==> config.mk <==
export PLATFORM = ihp-sg13g2
export DESIGN_NAME = ropuf_sequencer_flat
export DESIGN_NICKNAME = d
export VERILOG_FILES = /design/src/rtl/ropuf_sequencer_if.sv /design/src/rtl/ropuf_sequencer.sv /design/src/flat_wrapper.sv
export SDC_FILE = /design/constraint.sdc
export NUM_CORES = 1
export LEC_CHECK = 0
export BUFFER_PORTS_ARGS = -buffer_cell sg13g2_buf_4
export CAP_MARGIN = 30
export CELL_PAD_IN_SITES_DETAIL_PLACEMENT = 2
export CELL_PAD_IN_SITES_GLOBAL_PLACEMENT = 2
export CORE_MARGIN = 35
export CORE_UTILIZATION = 35
export DETAILED_ROUTE_END_ITERATION = 8
export GPL_ROUTABILITY_DRIVEN = 0
export PLACE_DENSITY_LB_ADDON = 0.05
export SYNTH_ARGS = -nofsm -noshare
export SYNTH_HDL_FRONTEND = slang
export SYNTH_SLANG_ARGS = --single-unit
==> constraint.sdc <==
create_clock -name clk -period 1.3 [get_ports clk]
set_input_delay 0.13 -clock clk [delete_from_list [all_inputs] [get_ports clk]]
set_output_delay 0.13 -clock clk [all_outputs]
set_load 0.01 [all_outputs]
==> src/rtl/ropuf_sequencer_if.sv <==
// Handshake and sequencing bundle between key-generation control (master) and
// the RO-PUF sequencer (slave), plus the round/count bus to the response path.
interface ropuf_sequencer_if;
  logic       start;
  logic       abort;
  logic [0:3] round;
  logic [0:7] count;
  logic       cnt_clear;
  logic       ro_enable;
  logic       busy;
  logic       done;
  logic       key_valid;

  modport master (
    output start, abort,
    input  round, count, cnt_clear, ro_enable, busy, done, key_valid
  );

  modport slave (
    input  start, abort,
    output round, count, cnt_clear, ro_enable, busy, done, key_valid
  );
endinterface

==> src/rtl/ropuf_sequencer.sv <==
// Steps 16 RO-pair rounds of WINDOW+1 cycles each, gating/clearing the RO
// counters so the response register captures one bit per round.
module ropuf_sequencer #(
  parameter int WINDOW = 250
) (
  input logic               clk,
  input logic               Reset_n,
  ropuf_sequencer_if.slave  bus
);

  typedef enum logic {
    S_IDLE = 1'b0,
    S_RUN  = 1'b1
  } state_t;

  localparam logic [7:0] LAST_CNT   = 8'(WINDOW);
  localparam logic [7:0] EN_LAST    = 8'(WINDOW - 1);
  localparam logic [3:0] LAST_ROUND = 4'd15;
  // Park values: neither the clear (0/0) nor the sample (count==WINDOW) point.
  localparam logic [3:0] PARK_ROUND = 4'hf;
  localparam logic [7:0] PARK_CNT   = 8'hff;

  state_t     state_q;
  logic [0:3] round_q;
  logic [0:7] count_q;
  logic       cnt_clear_q;
  logic       ro_enable_q;
  logic       busy_q;
  logic       done_q;
  logic       key_valid_q;

  always_ff @(posedge clk or negedge Reset_n) begin
    if (!Reset_n) begin
      state_q     <= S_IDLE;
      round_q     <= PARK_ROUND;
      count_q     <= PARK_CNT;
      cnt_clear_q <= 1'b0;
      ro_enable_q <= 1'b0;
      busy_q      <= 1'b0;
      done_q      <= 1'b0;
      key_valid_q <= 1'b0;
    end else begin
      // NOTE: non-blocking default; a later assignment in the same cycle wins,
      // which makes done a single-cycle pulse without extra logic.
      done_q <= 1'b0;
      unique case (state_q)
        S_IDLE: begin
          if (bus.abort) begin
            key_valid_q <= 1'b0;
          end else if (bus.start) begin
            state_q     <= S_RUN;
            round_q     <= 4'd0;
            count_q     <= 8'd0;
            cnt_clear_q <= 1'b1;
            ro_enable_q <= 1'b0;
            busy_q      <= 1'b1;
            key_valid_q <= 1'b0;
          end
        end
        S_RUN: begin
          if (bus.abort) begin
            state_q     <= S_IDLE;
            round_q     <= PARK_ROUND;
            count_q     <= PARK_CNT;
            cnt_clear_q <= 1'b0;
            ro_enable_q <= 1'b0;
            busy_q      <= 1'b0;
            key_valid_q <= 1'b0;
          end else if (count_q == LAST_CNT) begin
            if (round_q == LAST_ROUND) begin
              state_q     <= S_IDLE;
              round_q     <= PARK_ROUND;
              count_q     <= PARK_CNT;
              cnt_clear_q <= 1'b0;
              ro_enable_q <= 1'b0;
              busy_q      <= 1'b0;
              done_q      <= 1'b1;
              key_valid_q <= 1'b1;
            end else begin
              round_q     <= round_q + 4'd1;
              count_q     <= 8'd0;
              cnt_clear_q <= 1'b1;
              ro_enable_q <= 1'b0;
            end
          end else begin
            count_q     <= count_q + 8'd1;
            cnt_clear_q <= 1'b0;
            // Enable drops for the sample cycle so the comparator is frozen.
            ro_enable_q <= (count_q != EN_LAST);
          end
        end
        default: state_q <= S_IDLE;
      endcase
    end
  end

  assign bus.round     = round_q;
  assign bus.count     = count_q;
  assign bus.cnt_clear = cnt_clear_q;
  assign bus.ro_enable = ro_enable_q;
  assign bus.busy      = busy_q;
  assign bus.done      = done_q;
  assign bus.key_valid = key_valid_q;

endmodule

==> src/flat_wrapper.sv <==
// flat-port wrapper written by rule: the top's interface ports become plain ports
module ropuf_sequencer_flat 
#(
  parameter int WINDOW = 250
)
  (clk, Reset_n, bus_start, bus_abort, bus_round, bus_count, bus_cnt_clear, bus_ro_enable, bus_busy, bus_done, bus_key_valid);
  ropuf_sequencer_if bus_i ();
  input logic clk;
  input logic Reset_n;
  input wire logic [$bits(bus_i.start)-1:0] bus_start;
  input wire logic [$bits(bus_i.abort)-1:0] bus_abort;
  output wire logic [$bits(bus_i.round)-1:0] bus_round;
  output wire logic [$bits(bus_i.count)-1:0] bus_count;
  output wire logic [$bits(bus_i.cnt_clear)-1:0] bus_cnt_clear;
  output wire logic [$bits(bus_i.ro_enable)-1:0] bus_ro_enable;
  output wire logic [$bits(bus_i.busy)-1:0] bus_busy;
  output wire logic [$bits(bus_i.done)-1:0] bus_done;
  output wire logic [$bits(bus_i.key_valid)-1:0] bus_key_valid;
  assign bus_i.start = bus_start;
  assign bus_i.abort = bus_abort;
  assign bus_round = bus_i.round;
  assign bus_count = bus_i.count;
  assign bus_cnt_clear = bus_i.cnt_clear;
  assign bus_ro_enable = bus_i.ro_enable;
  assign bus_busy = bus_i.busy;
  assign bus_done = bus_i.done;
  assign bus_key_valid = bus_i.key_valid;
  ropuf_sequencer #(.WINDOW(WINDOW)) u_core (.clk(clk), .Reset_n(Reset_n), .bus(bus_i));
endmodule
==> results.txt, run 1 <==
----------------------------------------------------
[STA]
  Period utilisation layout ... 91.9%
  Total count of hold-check failures in the final report ... 0
  Number of max-fanout violations in the final report ... 0
  Unrepaired setup endpoints after global routing ... no
  Post-layout min period ... 1190 ps
  Highest clock rate ... 837 MHz
  Setup total negative slack ... 0 ps
  Setup violations, final ... 0
  Pin slew with the least headroom to its limit ... 410 ps
  Max-Slew Margin vs Limit ... 83.6%
  Final Max Slew Viols ... 0
  Worst clock skew ... 8.06 ps

[Synthesis]
  Cell count after synthesis ... 134
  Yosys synthesis warning count ... 1
  Synthesized flop and latch total ... 18
  Top cell type's share of synthesized area ... 44.8%
  Average instance area after synthesis ... 14.7 um^2
  Most frequently used cell type in the post-synthesis netlist ... dfrbpq_1
  Ranking of synthesized cells by instance count ... dfrbpq_1 (18), inv_1 (17), o21ai_1 (15)
  Number of nets in the synthesized netlist ... 138
  Cell variety after synth ... 25
  Sequential element share of the synthesized area ... 44.8%
  Top post-synthesis cells by area ... dfrbpq_1 (45%), o21ai_1 (6.9%), nor3_1 (5.1%)
  Summed instance area of the synthesized netlist ... 1970 um^2
  Synth area leader ... dfrbpq_1
  Most used DFF post-synth ... dfrbpq_1

[Setup path]
  Count of cells along the worst register-to-register path ... 5
  Worst Path Required ... 1370 ps
  Worst setup path start ... u_core.bus.count[4]$_DFFE_PN1P_
  Reg2Reg Capture Point ... u_core.bus.round[1]$_DFFE_PN1P_
  Crit path max-delay cell type ... dfrbpq_1
  Setup Crit Path Kind ... register to register
  Largest stage delay on the critical path ... 230 ps
  List of cells traversed by the critical path ... nor4_2 -> nand3_1 -> buf_1 -> a221oi_1 -> a21o_1
  Critical Path End Type ... register
  FF-to-FF Start ... u_core.bus.count[4]$_DFFE_PN1P_
  Crit Path Max Fanout ... 6
  Data arrival, critical path ... 1270 ps
  Startpoint type of the worst setup path ... register
  Critical path endpoint ... u_core.bus.round[1]$_DFFE_PN1P_
  R2r setup slk ... 110 ps

[Clock tree]
  Clock latency at the later pin of the worst-skew pair ... 190 ps
  Clock H-tree levels ... 2
  Hold Buf Count CTS ... 0
  Clock Pin Slew Worst Setup and Hold Paths ... 50 ps
  Root buffer cell ... buf_4
  Sinks on the clock net ... 18
  TritonCTS clock tree ... done
  Maximum buffer depth of the clock tree ... 2
  Number of CTS-inserted buffers ... 5

[Global routing]
  Largest net degree at the start of global routing ... 9
  Vias in the first global route ... 1221
  Antenna violations before repair ... 0
  Aggregate global routing overflow ... 0
  First-pass GRT wire length ... 8370 um
  Global Route Usage Sum ... 3.51%

[Detailed routing]
  Routed wl Metal4 ... 65 um
  Final ANT Viol Nets ... 0
  Total detailed-routing wirelength ... 5410 um
  Vias per cell ... 6.70
  Number of design rule violations left after detail routing ... 0
  Routed WL per cell ... 32.0 um
  Number of DRC markers in iteration 0 ... 29
  Count of vias placed by the detailed router ... 1133
  Count of TritonRoute iterations in the first routing pass ... 4
  Metal2 wire length ... 2870 um
  Routed Metal3 length ... 2480 um

[Pwr]
  Static Leak ... 192 nW
  Tot Pwr ... 0.00153 W
  Peak VDD IR ... 8.38 mV
  Power per cell area ... 638 nW/um^2

[Floorplanning]
  Die Wd ... 145 um
  Die Area ... 21000 um^2
  Number of tap cells inserted ... 0
  I/O pins ... 21
  Number of standard-cell rows in the floorplan ... 19
  Die outline height ... 145 um
  Core area ... 5380 um^2
  Initial Util ... 36.6%

[Final layout]
  Layout-stage area growth over the synthesis result ... 21.8%
  Net total in the final layout ... 173
  Footprint of the multi-input gates ... 945 um^2
  Filler cell count ... 368
  Sequential cell area ... 882 um^2
  # diodes ... 0
  Layout cell share with drive strength beyond 1 ... 18.9%

[Run]
  Number of max-capacitance violations reported ... 0

[Place]
  Detailed placer's ending HPWL ... 4270 um
  Buffers on Ports ... 20

[Run status]
  Outcome ... complete, no violations

[Worst hold path]
  Worst min-delay path category ... primary input to asynchronous set/reset pin

----------------------------------------------------
[worst min path at each step]
stage	endpoint	slack [ps]	depth (start not counted)
CTS	u_core.bus.round[0]$_DFFE_PN1P_	120	1
global route	u_core.bus.round[0]$_DFFE_PN1P_	110	1
global placement	u_core.bus.cnt_clear$_DFFE_PN0P_	280	2
floorplan	u_core.bus.busy$_DFFE_PN0P_	230	0
detailed placement	u_core.bus.ro_enable$_DFFE_PN0P_	290	2
finish	u_core.bus.round[0]$_DFFE_PN1P_	130	1
[placed cells by master, fill, tap and decap left out]
master | Yosys | final
nand2b_1 | 5 | 5
mux2_1 | 2 | 2
dfrbpq_1 | 18 | 18
nand4_1 | 2 | 2
nor4_2 | 1 | 1
nand3_1 | 3 | 3
buf_4 | 1 | 25
a21o_1 | 2 | 2
buf_2 | 0 | 3
nor2_1 | 7 | 7
nor3_2 | 1 | 1
a22oi_1 | 6 | 6
buf_1 | 5 | 11
nor2b_1 | 4 | 4
o21ai_1 | 15 | 15
a221oi_1 | 6 | 6
and2_1 | 1 | 1
or2_1 | 3 | 3
nand2_1 | 7 | 7
and3_1 | 2 | 2
nor4_1 | 4 | 4
a21oi_1 | 8 | 8
inv_1 | 17 | 19
nor3_1 | 11 | 11
or4_2 | 2 | 2
xnor2_1 | 1 | 1
[kinds of logic after synthesis]
| group | Yosys count | synth area share (%) |
|---|---|---|
| AND/OR/NAND/NOR | 53 | 25.8 |
| multiplexers | 2 | 1.84 |
| flip-flops | 18 | 44.8 |
| AO/OA/AOI/OAI | 37 | 19.6 |
| buffers and inverters | 23 | 7.28 |
| XOR/XNOR | 1 | 0.737 |
[registers in the layout (all words and copies together), names as in the netlist]
name / flops
u_core.bus.busy: 1
u_core.bus.cnt_clear: 1
u_core.bus.count: 8
u_core.bus.done: 1
u_core.bus.key_valid: 1
u_core.bus.ro_enable: 1
u_core.bus.round: 4
u_core.state_q: 1
[metal layers]
| metal | vias to the layer above | track usage, % | share of wire, % |
|---|---|---|---|
| Metal1 | 561 | - | - |
| Metal2 | 557 | 8.26 | 53 |
| Metal3 | 15 | 6.00 | 46 |
| Metal4 | 0 | 0 | 1.2 |
| Metal5 | - | 0 | 0 |
[area by class of cell]
cell class | instances | area share [%]
repair buffers | 34 | 16.6
inverters | 17 | 3.85
multi-input cells | 93 | 39.4
clock buffers | 5 | 3.02
clock inverters | 2 | 0.454
flip-flops and latches | 18 | 36.7
[what timing repair did]
item | in CTS | in global routing
setup buffers | 0 | 2
resized for setup | 0 | 0
endpoints found under the hold margin | 0 | 0
endpoints found under the setup margin | 0 | 3
[power by group]
group | total (W) | switching (W) | internal (W)
registers | 0.000903 | 0.0000690 | 0.000834
clock network | 0.000294 | 0.000147 | 0.000146
logic | 0.000335 | 0.000177 | 0.000158
total | 0.00153 | 0.000393 | 0.00114
[through the flow]
step                      hold WS [ps]  std cells  utilization (%)  cell area [um^2]  worst slack (ps)
after floorplan                    227        134                -              1970               265
after global placement             280        160             42.8              2300              84.1
after detailed placement           285        160             42.8              2300              26.2
after CTS                          121        167             44.3              2380              13.2
after global routing               110        169             44.6              2400              35.8
final                              125        169             44.6              2400               106
[critical path, delay by kind of cell (launching register included)]
family	cells	cell delay, ps
buffers and inverters	1	130
AO/OA/AOI/OAI	2	280
flip-flops	1	230
AND/OR/NAND/NOR	2	430
Power figures use the tool's default switching activity.
==> inputs of run 2 (changes only) <==
Settings changed: BUFFER_PORTS_ARGS -buffer_cell sg13g2_buf_4 to unset, CORE_UTILIZATION 35 to 39, DONT_BUFFER_PORTS set to 1.
==> run 2 against run 1 <==
Against the previous run:
- die area is 5.4% lower
- combinational power is 33% lower
- non-clock buffer count is 23 lower
- critical endpoint unchanged
- highest routed layer unchanged
==> results.txt, run 2 (synthesized netlist as in run 1, its figures left out) <==
----------------------------------------------------
[Run status]
  Outcome ... complete, no violations

[Floorplanning]
  Die Wd ... 141 um
  Number of standard-cell rows in the floorplan ... 18
  Die Area ... 19900 um^2
  Number of tap cells inserted ... 0
  Die outline height ... 141 um
  Initial Util ... 40.8%
  Core area ... 4830 um^2
  I/O pins ... 21

[STA]
  Pin slew with the least headroom to its limit ... 347 ps
  Highest clock rate ... 854 MHz
  Max-Slew Margin vs Limit ... 86.1%
  Final Max Slew Viols ... 0
  Number of max-fanout violations in the final report ... 0
  Period utilisation layout ... 90.1%
  Total count of hold-check failures in the final report ... 0
  Unrepaired setup endpoints after global routing ... no
  Worst clock skew ... 6.72 ps
  Setup violations, final ... 0
  Post-layout min period ... 1170 ps
  Setup total negative slack ... 0 ps

[Clock tree]
  Clock Pin Slew Worst Setup and Hold Paths ... 40 ps
  Number of setup buffers added after CTS ... 0
  Sinks on the clock net ... 18
  Clock latency at the later pin of the worst-skew pair ... 200 ps
  TritonCTS clock tree ... done
  Number of gates given a new drive strength after cts ... 0
  Clock H-tree levels ... 2
  Number of CTS-inserted buffers ... 5
  Maximum buffer depth of the clock tree ... 2
  Root buffer cell ... buf_4

[Setup path]
  Worst setup path start ... u_core.bus.count[4]$_DFFE_PN1P_
  FF-to-FF Start ... u_core.bus.count[4]$_DFFE_PN1P_
  R2r setup slk ... 130 ps
  Crit Path Max Fanout ... 6
  Critical path endpoint ... u_core.bus.round[1]$_DFFE_PN1P_
  Count of cells along the worst register-to-register path ... 5
  Critical Path End Type ... register
  Worst Path Required ... 1380 ps
  Data arrival, critical path ... 1250 ps
  Setup Crit Path Kind ... register to register
  Startpoint type of the worst setup path ... register
  Reg2Reg Capture Point ... u_core.bus.round[1]$_DFFE_PN1P_

[Final layout]
  Net total in the final layout ... 150
  Number of flip-flops in the largest register ... 8
  Fin area ... 2090 um^2
  Layout-stage area growth over the synthesis result ... 6.26%
  # diodes ... 0
  Most common cell after layout, fill and taps aside ... inv_1
  Layout cell share with drive strength beyond 1 ... 6.85%
  Most frequent cells in the layout ... inv_1 (19), dfrbpq_1 (18), o21ai_1 (15)
  Filler cell count ... 335

[Place]
  Buffers on Ports ... 0
  Placed cell areas ... 1990 um^2
  Detailed placer's ending HPWL ... 3760 um

[Pwr]
  Peak VDD IR ... 3.88 mV
  Power per cell area ... 676 nW/um^2
  Static Leak ... 174 nW

[Global routing]
  Aggregate global routing overflow ... 0
  First-pass GRT wire length ... 7520 um
  Vias in the first global route ... 1117
  Antenna violations before repair ... 0
  Largest net degree at the start of global routing ... 19
  Global Route Usage Sum ... 3.44%

[Detailed routing]
  Routed wl Metal4 ... 26 um
  Total detailed-routing wirelength ... 4880 um
  Number of design rule violations left after detail routing ... 0
  Final ANT Viol Nets ... 0
  Vias per cell ... 7.01
  Count of TritonRoute iterations in the first routing pass ... 4
  Count of vias placed by the detailed router ... 1024
  Routed Metal3 length ... 2310 um
  Number of DRC markers in iteration 0 ... 41
  Metal2 wire length ... 2540 um
  Routed WL per cell ... 33.4 um

[Worst hold path]
  Worst min-delay path category ... primary input to register

[Run]
  Number of max-capacitance violations reported ... 0

----------------------------------------------------
[run 2: per-layer routing]
layer,GRT usage (%),part of all wire (%)
Metal2,8.24,52
Metal5,0,0
Metal4,0,0.53
Metal3,5.79,47
[run 2: worst min path at each step]
stage	from	end	slack [ps]	cells after the start
after detailed placement	bus_abort	u_core.bus.key_valid$_DFFE_PN0P_	210	1
after CTS	bus_abort	u_core.bus.busy$_DFFE_PN0P_	20	1
final	bus_abort	u_core.bus.busy$_DFFE_PN0P_	20	1
after floorplan	Reset_n	u_core.bus.busy$_DFFE_PN0P_	230	0
after global routing	Reset_n	u_core.state_q$_DFF_PN0_	20	0
after global placement	bus_abort	u_core.bus.key_valid$_DFFE_PN0P_	200	1
[run 2: per-stage QoR]
step / total power [W] / utilization (%) / hold slack [ps] / instances / setup slack [ps]
final: 0.00142 / 43.3 / 17.0 / 146 / 129
after global routing: 0.00148 / 43.3 / 18.7 / 146 / 43.2
after CTS: 0.00143 / 43.3 / 24.7 / 146 / 122
after detailed placement: 0.00114 / 41.3 / 207 / 138 / 126
after global placement: 0.00113 / 41.3 / 201 / 138 / 128
after floorplan: 0.00107 / - / 227 / 134 / 265
[run 2: critical path, stage by stage, from the launching register on]
cell and delay [ps]:
dfrbpq_1 230, nor4_2 210, nand3_1 190, buf_1 140
a221oi_1 180, a21o_1 110
[run 2: layout make-up]
cell class | instances | area [um^2] | area share [%]
repair buffers | 11 | 90.7 | 4.33
inverters | 17 | 92.5 | 4.42
clock inverters | 2 | 10.9 | 0.520
multi-input cells | 93 | 945 | 45.1
clock buffers | 5 | 72.6 | 3.47
flip-flops and latches | 18 | 882 | 42.1
[run 2: repair_timing]
action / CTS / global route
hold buffers: 1 / 0
endpoints found under the hold margin: 1 / 0
endpoints found under the setup margin: 0 / 0
[run 2: where the power goes]
group	internal (W)	switching, W	total, W
logic	0.0000835	0.000141	0.000224
clock network	0.000146	0.000143	0.000289
registers	0.000835	0.0000679	0.000903
==> inputs of run 3 (changes only) <==
--- a/constraint.sdc
+++ b/constraint.sdc
@@ -3,2 +3,2 @@
 set_output_delay 0.13 -clock clk [all_outputs]
-set_load 0.01 [all_outputs]
+set_load 0.05 [all_outputs]
==> run 3 against run 2 <==
Against the previous run:
- cell area grew 3.6%
- worst setup slack lost 25 ps
- die area is the same
- flip-flop and latch count is the same
- global-route usage grew 0.20 points
- core utilization grew 1.5 points
- routed wire length grew 8.3%
- cell count grew 6.8%
- via count grew 6.7%
- clock skew shrank 1.5 ps
- hold slack gained 8.2 ps
==> results.txt, run 3 (synthesized netlist as in run 1, its figures left out) <==
----------------------------------------------------
[Clock tree]
  Number of gates given a new drive strength after cts ... 0
  Clock H-tree levels ... 2
  Root buffer cell ... buf_4
  Clock latency at the later pin of the worst-skew pair ... 190 ps
  Sinks on the clock net ... 18
  Maximum buffer depth of the clock tree ... 2
  TritonCTS clock tree ... done
  Clock Pin Slew Worst Setup and Hold Paths ... 40 ps
  Number of CTS-inserted buffers ... 5

[Pwr]
  Fraction of power spent switching nets ... 30.5%
  Clk network pwr share ... 18.0%
  Power share of the combinational group ... 22.2%
  Power per cell area ... 715 nW/um^2
  Peak VDD IR ... 4.04 mV
  Static Leak ... 168 nW
  Sequential share of power ... 59.8%
  Power Internal ... 0.00108 W
  P_sw ... 0.000472 W
  Tot Pwr ... 0.00155 W

[STA]
  Max-Slew Margin vs Limit ... 82.5%
  Number of max-fanout violations in the final report ... 0
  Setup total negative slack ... 0 ps
  Period utilisation layout ... 92.0%
  Post-layout worst setup margin ... 104 ps
  Unrepaired setup endpoints after global routing ... no
  Highest clock rate ... 836 MHz
  Pin slew with the least headroom to its limit ... 439 ps
  Post-layout min period ... 1200 ps
  Worst clock skew ... 5.24 ps
  Setup violations, final ... 0
  Final Max Slew Viols ... 0
  Total count of hold-check failures in the final report ... 0

[Place]
  Detailed placer's ending HPWL ... 4000 um
  Buffers on Ports ... 0
  Setup slack after placement ... 53.4 ps

[Detailed routing]
  Count of TritonRoute iterations in the first routing pass ... 2
  Final ANT Viol Nets ... 0
  Count of vias placed by the detailed router ... 1093
  Vias per cell ... 7.01
  Number of DRC markers in iteration 0 ... 40
  Number of design rule violations left after detail routing ... 0
  Total detailed-routing wirelength ... 5280 um
  Routed WL per cell ... 33.9 um

[Run]
  Number of max-capacitance violations reported ... 0

[Setup path]
  Critical Path End Type ... register
  Startpoint type of the worst setup path ... register
  Data arrival, critical path ... 1260 ps
  Crit Path Max Fanout ... 8
  Setup Crit Path Kind ... register to register
  FF-to-FF Start ... u_core.bus.count[7]$_DFFE_PN1P_
  Worst setup path start ... u_core.bus.count[7]$_DFFE_PN1P_
  R2r setup slk ... 100 ps
  Reg2Reg Capture Point ... u_core.bus.count[2]$_DFFE_PN1P_
  Worst Path Required ... 1360 ps
  Count of cells along the worst register-to-register path ... 4
  Critical path endpoint ... u_core.bus.count[2]$_DFFE_PN1P_

[Final layout]
  # diodes ... 0
  Layout-stage area growth over the synthesis result ... 10.0%
  Most frequent cells in the layout ... inv_1 (19), buf_1 (18), dfrbpq_1 (18)
  Net total in the final layout ... 160
  Number of flip-flops in the largest register ... 8
  Layout cell share with drive strength beyond 1 ... 7.05%
  Most common cell after layout, fill and taps aside ... inv_1

[Global routing]
  Antenna violations before repair ... 0
  Global Route Usage Sum ... 3.65%
  First-pass GRT wire length ... 8020 um
  Vias in the first global route ... 1191
  Aggregate global routing overflow ... 0
  Largest net degree at the start of global routing ... 19

[Floorplanning]
  Die Wd ... 141 um
  Number of standard-cell rows in the floorplan ... 18
  Number of tap cells inserted ... 0
  Die outline height ... 141 um
  Die Area ... 19900 um^2
  Initial Util ... 40.8%
  Core area ... 4830 um^2
  I/O pins ... 21

[Worst hold path]
  Worst min-delay path category ... primary input to register

[Run status]
  Outcome ... complete, no violations

----------------------------------------------------
-- run 3: cell count changes in the layout (fill, tap and decap cells not counted) --
cell	change
buf_1	+9
buf_2	+1
-- run 3: how the worst min path moves through the flow --
stage / startpoint / slack, ps / end / cells past startpoint
global route: Reset_n / 20 / u_core.bus.key_valid$_DFFE_PN0P_ / 0
global placement: bus_abort / 210 / u_core.bus.key_valid$_DFFE_PN0P_ / 1
detailed placement: bus_abort / 210 / u_core.bus.key_valid$_DFFE_PN0P_ / 1
CTS: bus_abort / 1 / u_core.bus.key_valid$_DFFE_PN0P_ / 1
finish: bus_abort / 30 / u_core.bus.busy$_DFFE_PN0P_ / 1
floorplan: Reset_n / 230 / u_core.bus.busy$_DFFE_PN0P_ / 0
-- run 3: worst max-delay path, stage by stage (launching register included) --
cell and delay, ps:
dfrbpq_1 250, nor4_1 420, nand3_1 200, and3_1 130
o21ai_1 70
-- run 3: routing by layer --
layer	vias to the layer above	wire length (um)	GRT usage [%]	share of wire, %
Metal4	0	69	0	1.3
Metal1	534	-	-	-
Metal2	551	2750	8.82	52
Metal3	8	2460	6.06	47
Metal5	-	0	0	0
-- run 3: power by group through the flow --
stage / registers [W] / logic (W) / clock network, W
after floorplan: 0.000906 / 0.000274 / 0
after global placement: 0.000929 / 0.000336 / 0
after detailed placement: 0.000931 / 0.000346 / 0
after CTS: 0.000928 / 0.000347 / 0.000288
after global routing: 0.000937 / 0.000376 / 0.000307
final: 0.000927 / 0.000344 / 0.000278
-- run 3: per-stage QoR --
stage / util [%] / area, um^2 / hold slack [ps] / std cells
2_1_floorplan: - / 1970 / 227 / 134
3_3_place_gp: 42.5 / 2050 / 208 / 146
3_5_place_dp: 42.5 / 2050 / 209 / 146
4_1_cts: 44.2 / 2140 / 1.21 / 153
5_1_grt: 44.9 / 2170 / 17.6 / 156
6_report: 44.9 / 2170 / 25.2 / 156
-- run 3: cell type report --
class | count | area [um^2]
flip-flops and latches | 18 | 882
multi-input cells | 93 | 945
fillers | 340 | 2670
inverters | 17 | 92.5
clock buffers | 5 | 72.6
clock inverters | 2 | 10.9
repair buffers | 21 | 165
-- run 3: what timing repair did --
action | in CTS | in global routing
setup endpoints to repair | 0 | 1
hold endpoints to repair | 0 | 1
hold buffers | 0 | 1
setup buffers | 0 | 2
